===== src/rtl/pulse_period_meter_pkg.sv =====
// Shared constants for the pulse period meter: default counter width and FSM encodings.
package pulse_period_meter_pkg;

    localparam int unsigned PPM_DEFAULT_WIDTH = 16;
    localparam int unsigned PPM_STATE_W       = 2;

    localparam logic [PPM_STATE_W-1:0] S_IDLE    = 2'd0;
    localparam logic [PPM_STATE_W-1:0] S_ARM     = 2'd1;
    localparam logic [PPM_STATE_W-1:0] S_MEASURE = 2'd2;

endpackage


===== src/rtl/pulse_period_meter_rise_edge_detect.sv =====
// Rising-edge detector for a signal already synchronous to clk.
module rise_edge_detect (
    input  logic clk,
    input  logic reset,
    input  logic din,
    output logic rise
);

    logic pulse_d;

    // One-cycle delayed copy of the input.
    always_ff @(posedge clk) begin
        if (reset) begin
            pulse_d <= 1'b0;
        end else begin
            pulse_d <= din;
        end
    end

    assign rise = din & ~pulse_d;

endmodule


===== src/rtl/pulse_period_meter.sv =====
// Measures clk cycles between consecutive rising edges of pulse_in and hands each
// result to a valid/ready consumer; flags dropped results and counter saturation.
module pulse_period_meter
    import pulse_period_meter_pkg::*;
#(
    parameter int unsigned WIDTH = PPM_DEFAULT_WIDTH
) (
    input  logic             clk,
    input  logic             reset,
    input  logic             en,
    input  logic             pulse_in,
    output logic [WIDTH-1:0] period,
    output logic             period_valid,
    input  logic             period_ready,
    output logic             overrun,
    output logic             timeout,
    output logic             armed
);

    localparam logic [WIDTH-1:0] CNT_MAX = '1;

    logic                   rise;
    logic [PPM_STATE_W-1:0] state;
    logic [PPM_STATE_W-1:0] state_next;
    logic [WIDTH-1:0]       cnt;
    logic                   capture_c;
    logic                   saturate_c;

    rise_edge_detect u_rise_edge_detect (
        .clk   (clk),
        .reset (reset),
        .din   (pulse_in),
        .rise  (rise)
    );

    // State register.
    always_ff @(posedge clk) begin
        if (reset) begin
            state <= S_IDLE;
        end else begin
            state <= state_next;
        end
    end

    // Next-state decode plus capture/saturation strobes.
    always_comb begin
        state_next = state;
        capture_c  = 1'b0;
        saturate_c = 1'b0;
        if (!en) begin
            state_next = S_IDLE;
        end else begin
            case (state)
                S_IDLE: begin
                    state_next = S_ARM;
                end
                S_ARM: begin
                    if (rise) begin
                        state_next = S_MEASURE;
                    end
                end
                S_MEASURE: begin
                    if (rise) begin
                        capture_c = 1'b1;
                    end else if (cnt == CNT_MAX) begin
                        saturate_c = 1'b1;
                        state_next = S_ARM;
                    end
                end
                default: begin
                    state_next = S_IDLE;
                end
            endcase
        end
    end

    // Cycle counter: restarts at 1 on every edge, cleared when idle or saturated.
    always_ff @(posedge clk) begin
        if (reset) begin
            cnt <= '0;
        end else if (!en) begin
            cnt <= '0;
        end else begin
            case (state)
                S_ARM: begin
                    cnt <= rise ? WIDTH'(1) : '0;
                end
                S_MEASURE: begin
                    if (rise) begin
                        cnt <= WIDTH'(1);
                    end else if (saturate_c) begin
                        cnt <= '0;
                    end else begin
                        cnt <= cnt + WIDTH'(1);
                    end
                end
                default: begin
                    cnt <= '0;
                end
            endcase
        end
    end

    // Result register with handshake, sticky overrun, timeout strobe and armed flag.
    always_ff @(posedge clk) begin
        if (reset) begin
            period       <= '0;
            period_valid <= 1'b0;
            overrun      <= 1'b0;
            timeout      <= 1'b0;
            armed        <= 1'b0;
        end else begin
            timeout <= saturate_c;
            armed   <= (state_next == S_MEASURE);
            if (!en) begin
                overrun <= 1'b0;
            end
            if (capture_c) begin
                if (!period_valid || period_ready) begin
                    period       <= cnt;
                    period_valid <= 1'b1;
                end else begin
                    overrun <= 1'b1;
                end
            end else if (period_valid && period_ready) begin
                period_valid <= 1'b0;
            end
        end
    end

endmodule


===== config.mk =====
export PLATFORM = ihp-sg13g2
export DESIGN_NAME = pulse_period_meter
export DESIGN_NICKNAME = d
export VERILOG_FILES = /design/src/rtl/pulse_period_meter_pkg.sv /design/src/rtl/pulse_period_meter_rise_edge_detect.sv /design/src/rtl/pulse_period_meter.sv
export SDC_FILE = /design/constraint.sdc
export NUM_CORES = 1
export LEC_CHECK = 0
export BUFFER_PORTS_ARGS = -buffer_cell sg13g2_buf_1
export CAP_MARGIN = 40
export CORE_MARGIN = 22
export CORE_UTILIZATION = 52
export DETAILED_ROUTE_END_ITERATION = 12
export PLACE_DENSITY = 0.72
export SYNTH_ARGS = -nofsm -noshare
export SYNTH_HDL_FRONTEND = slang
export SYNTH_SLANG_ARGS = --single-unit

===== constraint.sdc =====
create_clock -name clk -period 1.09 [get_ports clk]
set_input_delay 0.218 -clock clk [delete_from_list [all_inputs] [get_ports clk]]
set_output_delay 0.218 -clock clk [all_outputs]
set_load 0.02 [all_outputs]

==> results of run 1 <==
-- where the power goes --
group	switching [uW]	internal (uW)	total (uW)
Combinational	33.8	14.1	47.9
Clock	308	308	616
Sequential	2.92	1890	1890
-- synthesized netlist by cell type --
cell	number	area, sq um
a21oi_1	21	191
inv_1	3	16.3
and4_1	3	43.5
and4_2	1	16.3
tiehi	1	7.26
buf_1	2	14.5
nor2_1	16	116
buf_4	1	14.5
nor2b_1	2	18.1
a21o_1	1	12.7
a221oi_1	1	14.5
nand2_1	36	261
buf_16	1	45.4
a21oi_2	1	14.5
nor2b_2	2	25.4
or3_1	2	25.4
nand2b_1	3	27.2
nand4_1	7	76.2
nor3_1	2	18.1
buf_2	2	18.1
and3_1	1	12.7
nor4_1	1	10.9
buf_8	3	70.8
o21ai_1	4	36.3
nand3_1	9	81.6
nand3b_1	1	12.7
xnor2_1	6	87.1
and2_1	3	27.2
dfrbpq_1	38	1860
xor2_1	6	87.1
-- stage by stage --
step	instance area [sq um]	std cells	total power [uW]	worst slack, ps
6_report	3930	272	2550	66.0
5_1_grt	3930	272	2630	-0.751
4_1_cts	3920	271	2570	60.0
3_5_place_dp	3780	260	1960	71.3
3_3_place_gp	3780	260	1960	89.4
2_1_floorplan	3530	217	1950	114
-- flip-flops by register name, summed over array words and instances, names as in the netlist --
| name | flops |
|---|---|
| timeout | 1 |
| state | 2 |
| period | 16 |
| period_valid | 1 |
| overrun | 1 |
| cnt | 16 |
| u_rise_edge_detect.pulse_d | 1 |
-- logic make-up (layout without fill, tap and decap cells) --
| kind of cell | Yosys count | in the layout | share of synthesized area |
|---|---|---|---|
| and+or+nand+nor | 89 | 89 | 0.237 |
| DFF | 38 | 38 | 0.570 |
| AOI/OAI and AO/OA | 28 | 28 | 0.0823 |
| xor gates and xnor gates | 12 | 12 | 0.0534 |
| buffers and inverters | 12 | 67 | 0.0550 |
| other | 1 | 38 | 0.00222 |
-- worst paths after layout --
| kind | start | end | slack, ps |
|---|---|---|---|
| setup / recovery | cnt[2] | cnt[14] | 70 |
| hold / removal | pulse_in | u_rise_edge_detect.pulse_d | 160 |
| setup reg to reg | cnt[2] | cnt[14] | 70 |
| hold reg to reg | period[15] | period[15] | 300 |
-- repair_timing --
action / 4_1_cts / 5_1_grt
resized for setup: 0 / 2
setup endpoints to repair: 0 / 4
setup buffers: 0 / 1
hold endpoints to repair: 0 / 0
-- layout make-up --
class | instances | area, sq um | area share
clock inverters | 2 | 10.9 | 0.00277
tie cells | 38 | 276 | 0.0702
inverters | 3 | 16.3 | 0.00416
flip-flops and latches | 38 | 1860 | 0.474
multi-input cells | 129 | 1220 | 0.310
clock buffers | 9 | 131 | 0.0332
repair buffers | 53 | 417 | 0.106
-- metal layers --
| metal | share of wire | wire (um) |
|---|---|---|
| Metal2 | 0.52 | 2650 |
| Metal3 | 0.46 | 2330 |
| Metal4 | 0.023 | 116 |
| Metal5 | 0 | 0 |
-- critical path: stages, from the launching register on --
cell and delay, ps:
dfrbpq_1 190, buf_1 90, and4_1 210, nand3_1 170, or3_1 180, a21oi_1 70
==> metrics.txt, run 1 <==
Die Span Y=123 um; root cell of the clock tree=buf_4; max-fanout violation count=0; total number of yosys warnings=1; final setup vio count=0; slew at the pin closest to its max-slew limit=171 ps; number of nets at the end of the flow=277; effective utilization at floorplan=0.548; number of top-level pins=25; crit share post-route=0.939; outcome=complete, no violations; number of CTS-inserted buffers=9; number of tap cells inserted=0; summed instance area of the synthesized netlist=3260 sq um; leading cell type in the layout, fill and taps excluded=buf_1; max_slew headroom=0.932; initial antenna violation count=0; number of inserted filler cells in the final layout=320; post-synthesis cell type count=30; Pre-antenna DRT Iters=4; wire length of the first global-routing pass=8.49 mm; total of hold buffers inserted after clock tree synthesis=0; Pleak=0.137 uW; total die area=15200 sq um; endpoint type of the worst setup path=flop; hold-critical path depth=2; Worst Path Max Fanout=4; insertion delay to the later sink of the worst-skew pair=220 ps; routing usage on Metal4=0; Metal3 usage=0.0804; class of the tightest hold or removal check=in -> reg; Routed WL per cell=18.8 um; GR peak layer=Metal2; final hold slack=156 ps; final cell utilization of the core=0.660; post-synthesis sequential element count=38; count of pins over their slew limit=0; RePlAce Congestion=0.524; via count=1402; site row count=20; min cycle time layout=1020 ps; worst IR drop on VDD=16800 uV; share of cells above drive strength 1=0.0772; leading cell types in the layout, fill and taps excluded=buf_1 (46), dfrbpq_1 (38), tiehi (38); TritonCTS clock tree=built; pin count of the biggest net entering global routing=9; Detailed Place HPWL=4.01 mm; total number of clock tree sinks=38; final clock skew=6.21 ps; width of the chip=123 um; count of unresolved DRC violations after routing=0; drt total wl=5.10 mm; number of global-route vias before repair=1451; clock-pin slew on the worst setup and hold paths=40 ps; total negative slack for setup checks=0 ps; Antenna diodes=0; mean cell area of the mapped netlist=18.1 sq um; drt first-iter violations=83; MaxCap Viol Count=0; power density over cell area=650 nW/um^2; Metal2 Track Usage GR=0.126; number of antenna-violating nets in the routed design=0; IO Port Bufs=24; critical path data required time=1190 ps; Core Area=5950 sq um; reg2reg path depth=5; maximum root-to-sink buffer count=2; global-route congestion overflow total=0; count of mapped cells out of synthesis=180; P&R area growth vs syn=20.4%; total global-route track usage=0.0502; Fmax achieved=977 MHz; via density per instance=5.15; WS Path Type=reg -> reg; Setup crit start kind=flop; sequential share of the synthesized area=0.570; arrival time of data at the critical path endpoint=1130 ps; final hold vios=0; total number of H-tree levels=3
Note: power is estimated with default switching activity, not from simulation.
==> inputs of run 2 (changes only) <==
--- a/config.mk
+++ b/config.mk
@@ -10,7 +10,8 @@
 export CORE_MARGIN = 22
 export CORE_UTILIZATION = 52
 export DETAILED_ROUTE_END_ITERATION = 12
-export PLACE_DENSITY = 0.72
+export PLACE_DENSITY = 0.71
 export SYNTH_ARGS = -nofsm -noshare
 export SYNTH_HDL_FRONTEND = slang
+export SYNTH_HIERARCHICAL = 1
 export SYNTH_SLANG_ARGS = --single-unit
==> metrics.txt, run 2 <==
mean cell area of the mapped netlist=18.3 sq um; width of the chip=128 um; final setup vio count=0; slew at the pin closest to its max-slew limit=229 ps; Fmax achieved=972 MHz; P&R area growth vs syn=17.5%; total of hold buffers inserted after clock tree synthesis=0; worst setup slack for register-to-register paths=60 ps; clock-pin slew on the worst setup and hold paths=40 ps; drt first-iter violations=91; initial antenna violation count=0; pin count of the biggest net entering global routing=9; leading cell types in the layout, fill and taps excluded=buf_1 (47), dfrbpq_1 (38), tiehi (38); max-fanout violation count=0; min cycle time layout=1030 ps; most frequent cell after synthesis=dfrbpq_1; Switch Pwr=363 uW; TritonCTS clock tree=built; global-route congestion overflow total=0; Metal4 routed WL=60 um; via count=1501; total number of yosys warnings=4; number of antenna-violating nets in the routed design=0; RSZ-0062 raised after global routing=no; number of tap cells inserted=0; share of the synthesized area in the top cell type=0.502; total number of clock tree sinks=38; via density per instance=5.18; drt total wl=5.45 mm; MaxCap Viol Count=0; portion of total power attributed to the clock network=0.239; share of cells above drive strength 1=0.110; max_slew headroom=0.909; IO Port Bufs=24; count of pins over their slew limit=0; Detailed Place HPWL=4.26 mm; number of nets at the end of the flow=295; total global-route track usage=0.0499; Routed WL per cell=18.8 um; root cell of the clock tree=buf_4; number of CTS-inserted buffers=9; RePlAce Congestion=0.466; Gate power share=0.030; summed instance area of the synthesized netlist=3710 sq um; class of the tightest hold or removal check=in -> reg; Worst Path Max Fanout=7; hold-critical path depth=2; total number of H-tree levels=3; site row count=22; Die Span Y=128 um; number of placed instances, taps included=277; Setup crit start kind=flop; endpoint type of the worst setup path=flop; worst IR drop on VDD=5030 uV; WS Path Type=reg -> reg; sequential share of the synthesized area=0.502; Pre-antenna DRT Iters=4; fraction of power spent switching nets=0.141; effective utilization at floorplan=0.530; leading cell type in the layout, fill and taps excluded=buf_1; final clock skew=4.24 ps; total negative slack for setup checks=0 ps; post-synthesis cell type count=30; final hold vios=0; wire length of the first global-routing pass=8.94 mm; dominant synthesized flop cell=dfrbpq_1; number of top-level pins=25; cell-internal power=2220 uW; largest cells by area after synthesis=dfrbpq_1 (50%), mux2_1 (8.8%), nor4_1 (6.5%); total die area=16500 sq um; Antenna diodes=0; outcome=complete, no violations; power density over cell area=593 nW/um^2; routed wl Metal3=2.44 mm; Post-Layout Cell Count=290; maximum root-to-sink buffer count=2; post-synthesis sequential element count=38; final hold slack=160 ps; number of global-route vias before repair=1578; insertion delay to the later sink of the worst-skew pair=230 ps; count of mapped cells out of synthesis=202; list of most frequent post-synthesis cells=dfrbpq_1 (38), nor2b_1 (22), nor4_1 (22); Metal2 Routed Length=2.95 mm; Sequential Power Share=0.732; Pleak=0.178 uW; crit share post-route=0.944; critical path data required time=1200 ps; registers with the highest flip-flop counts=cnt x16, period x16, state x2; arrival time of data at the critical path endpoint=1140 ps; Core Area=6990 sq um; top cell type by total area after synthesis=dfrbpq_1; count of unresolved DRC violations after routing=0; reg2reg path depth=3; final cell utilization of the core=0.623
[run 2: logic make-up after synthesis]
group                     count (synthesis)  synth area share
buffers and inverters                    30            0.0803
AOI/OAI and AO/OA                        13            0.0343
other                                     2           0.00392
DFF                                      38             0.502
and+or+nand+nor                          91             0.243
muxes                                    24             0.120
xor gates and xnor gates                  4            0.0157
[run 2: repair_timing]
item,CTS,global route
setup buffers,0,2
gates resized for setup,0,1
setup endpoints to repair,0,8
[run 2: area by class of cell]
cell class                 count  area (sq um)
timing repair buffer          58           472
sequential                    38          1860
tie                           38           276
multi-input combinational    132          1530
fill                         384          2630
inverter                      13          70.8
clock buffer                   9           131
clock inverter                 2          10.9
[run 2: power by group through the flow]
stage / registers [uW] / logic [uW] / clock network, uW
final: 1890 / 76.8 / 617
after global routing: 1890 / 87.3 / 684
after CTS: 1890 / 74.2 / 634
after detailed placement: 1910 / 74.0 / 0
after global placement: 1910 / 72.9 / 0
after floorplan: 1910 / 55.1 / 0
[run 2: per-stage QoR]
stage          instance area, sq um  power [uW]  worst slack (ps)
3_3_place_gp                   4200        1990              20.6
3_5_place_dp                   4200        1990              41.0
6_report                       4350        2580              61.2
2_1_floorplan                  3970        1970              74.6
4_1_cts                        4340        2600              40.3
5_1_grt                        4350        2660              11.5
[run 2: critical path: stages (launching register included)]
cell	delay, ps
dfrbpq_1	230
nand2_1	210
nor4_1	270
mux2_1	210
[run 2: metal layers]
layer,up-vias,share of wire,global-route usage
Metal1,867,-,-
Metal2,613,0.54,0.129
Metal3,21,0.45,0.0772
Metal4,0,0.011,0
Metal5,-,0,0
[run 2: final timing paths]
| kind | from | end |
|---|---|---|
| worst min register to register | overrun | overrun |
| worst max-delay path | cnt[5] | cnt[13] |
| worst min-delay path | pulse_in | u_rise_edge_detect/pulse_d |
| worst max register to register | cnt[5] | cnt[13] |
==> inputs of run 3 (changes only) <==
--- a/config.mk
+++ b/config.mk
@@ -5,12 +5,13 @@
 export SDC_FILE = /design/constraint.sdc
 export NUM_CORES = 1
 export LEC_CHECK = 0
+export ABC_AREA = 1
 export BUFFER_PORTS_ARGS = -buffer_cell sg13g2_buf_1
 export CAP_MARGIN = 40
 export CORE_MARGIN = 22
 export CORE_UTILIZATION = 52
 export DETAILED_ROUTE_END_ITERATION = 12
-export PLACE_DENSITY = 0.71
+export PLACE_DENSITY = 0.73
 export SYNTH_ARGS = -nofsm -noshare
 export SYNTH_HDL_FRONTEND = slang
 export SYNTH_HIERARCHICAL = 1
==> metrics.txt, run 3 <==
slew at the pin closest to its max-slew limit=149 ps; via count=1348; final clock skew=4.05 ps; count of pins over their slew limit=0; total number of H-tree levels=3; Pre-antenna DRT Iters=4; failing checks=setup timing; class of the tightest hold or removal check=in -> reg; total global-route track usage=0.0492; Worst Path Max Fanout=3; effective utilization at floorplan=0.551; Fmax achieved=773 MHz; post-synthesis cell type count=21; total die area=14400 sq um; summed instance area of the synthesized netlist=3000 sq um; root cell of the clock tree=buf_4; number of global-route vias before repair=1342; RSZ-0062 raised after global routing=yes; critical path data required time=1190 ps; RePlAce Congestion=0.499; number of antenna-violating nets in the routed design=0; list of most frequent post-synthesis cells=dfrbpq_1 (38), inv_1 (36), nor2_1 (21); routed wl Metal3=2.15 mm; outcome=complete, but fails checks; drt total wl=4.84 mm; count of mapped cells out of synthesis=180; count of unresolved DRC violations after routing=0; most frequent cell after synthesis=dfrbpq_1; via density per instance=4.57; drt first-iter violations=31; origin of the worst setup path=cnt[1]; leading cell type in the layout, fill and taps excluded=buf_1; Pleak=0.108 uW; maximum root-to-sink buffer count=2; MaxCap Viol Count=0; largest cells by area after synthesis=dfrbpq_1 (62%), inv_1 (6.5%), o21ai_1 (5.7%); dominant synthesized flop cell=dfrbpq_1; registers with the highest flip-flop counts=cnt x16, period x16, state x2; total number of clock tree sinks=38; clock-pin slew on the worst setup and hold paths=40 ps; Metal2 Routed Length=2.58 mm; number of placed instances, taps included=270; max_slew headroom=0.940; total number of yosys warnings=4; min setup slack post-route=-204 ps; Core Area=5450 sq um; wire length of the first global-routing pass=7.60 mm; Post-Layout Cell Count=295; Die Span Y=120 um; number of tap cells inserted=0; leading cell types in the layout, fill and taps excluded=buf_1 (63), tiehi (38), inv_1 (35), dfrbpq_1 (35), o21ai_1 (19); number of top-level pins=25; crit share post-route=1.19; mean cell area of the mapped netlist=16.7 sq um; global-route congestion overflow total=0; site row count=19; pin count of the biggest net entering global routing=9; IO Port Bufs=24; Setup crit start kind=flop; final cell utilization of the core=0.744; P&R area growth vs syn=35.1%; power density over cell area=649 nW/um^2; worst IR drop on VDD=10700 uV; max-fanout violation count=0; sequential share of the synthesized area=0.621; insertion delay to the later sink of the worst-skew pair=220 ps; number of CTS-inserted buffers=9; launching point of the worst reg2reg path=cnt[1]; initial antenna violation count=0; min cycle time layout=1290 ps; total of hold buffers inserted after clock tree synthesis=0; endpoint type of the worst setup path=flop; final setup vio count=9; width of the chip=120 um; Routed WL per cell=16.4 um; Antenna diodes=0; Detailed Place HPWL=3.74 mm; share of the synthesized area in the top cell type=0.621; post-synthesis sequential element count=38; arrival time of data at the critical path endpoint=1390 ps; Min-Delay Startpoint=pulse_in; Metal4 routed WL=104 um; final hold vios=0; number of nets at the end of the flow=296; top cell type by total area after synthesis=dfrbpq_1; TritonCTS clock tree=built; WS Path Type=reg -> reg; share of cells above drive strength 1=0.139
[run 3: cell types whose count changed in the layout (fill, tap and decap cells not counted), sizes merged, moves of 16 or more]
| cell | previous run | this run |
|---|---|---|
| inv | 15 | 39 |
| mux2 | 24 | 0 |
| nor2b | 25 | 2 |
| nor4 | 24 | 1 |
| nor3 | 2 | 19 |
| buf | 67 | 83 |
[run 3: path summary, 6_finish.rpt]
kind | slack, ps | cells past startpoint | end
setup / recovery | -200 | 10 | state[1]
hold / removal | 220 | 4 | u_rise_edge_detect/pulse_d
setup reg to reg | -200 | 10 | state[1]
hold reg to reg | 280 | 2 | period[6]
[run 3: critical path, cell delays in order, from the launching register on]
cell	delay, ps
dfrbpq_2	190
nand2_2	60
nor3_2	90
nand4_1	150
nor3_2	100
nand4_1	140
nor3_2	110
nand3_1	140
buf_1	100
nand2_1	30
a21oi_1	60
[run 3: where the power goes]
group	internal [uW]	switching, uW
clock network	349	306
registers	1900	4.95
logic	23.4	50.8
total	2270	362
[run 3: per-stage QoR]
stage	TNS, ps	cell area (sq um)	hold WS [ps]	total power, uW	worst slack [ps]
after floorplan	-1260	3270	271	1970	-258
after global placement	-2330	3710	275	1990	-177
after detailed placement	-3100	3720	278	1990	-240
after CTS	-1080	4000	208	2650	-184
after global routing	-2290	4050	206	2710	-327
final	-1190	4050	218	2630	-204
[run 3: timing repair]
item                                    in CTS  in global routing
endpoints found under the setup margin      17                 27
pin swaps                                    6                  8
gates resized for setup                     10                  7
setup buffers                                6                  6
[run 3: cell families (layout without fill, tap and decap cells)]
family / Yosys count / count (layout) / share of synthesized area
compound gates: 38 / 38 / 0.116
buf+inv: 43 / 122 / 0.0835
xor+xnor: 1 / 1 / 0.00484
simple gates: 58 / 58 / 0.171
other cells: 2 / 38 / 0.00484
flops: 38 / 38 / 0.621
[run 3: area by class of cell]
| type | instances | area [sq um] |
|---|---|---|
| Tie cell | 38 | 276 |
| Sequential cell | 38 | 1870 |
| Inverter | 37 | 212 |
| Clock buffer | 13 | 160 |
| Timing Repair Buffer | 70 | 608 |
| Multi-Input combinational cell | 97 | 920 |
| Clock inverter | 2 | 10.9 |
| Fill cell | 249 | 1390 |
[run 3: routing by layer]
layer | up-vias | global-route usage | share of wire
Metal5 | - | 0 | 0
Metal4 | 0 | 0 | 0.021
Metal3 | 12 | 0.0819 | 0.44
Metal2 | 537 | 0.119 | 0.53
Metal1 | 799 | - | -
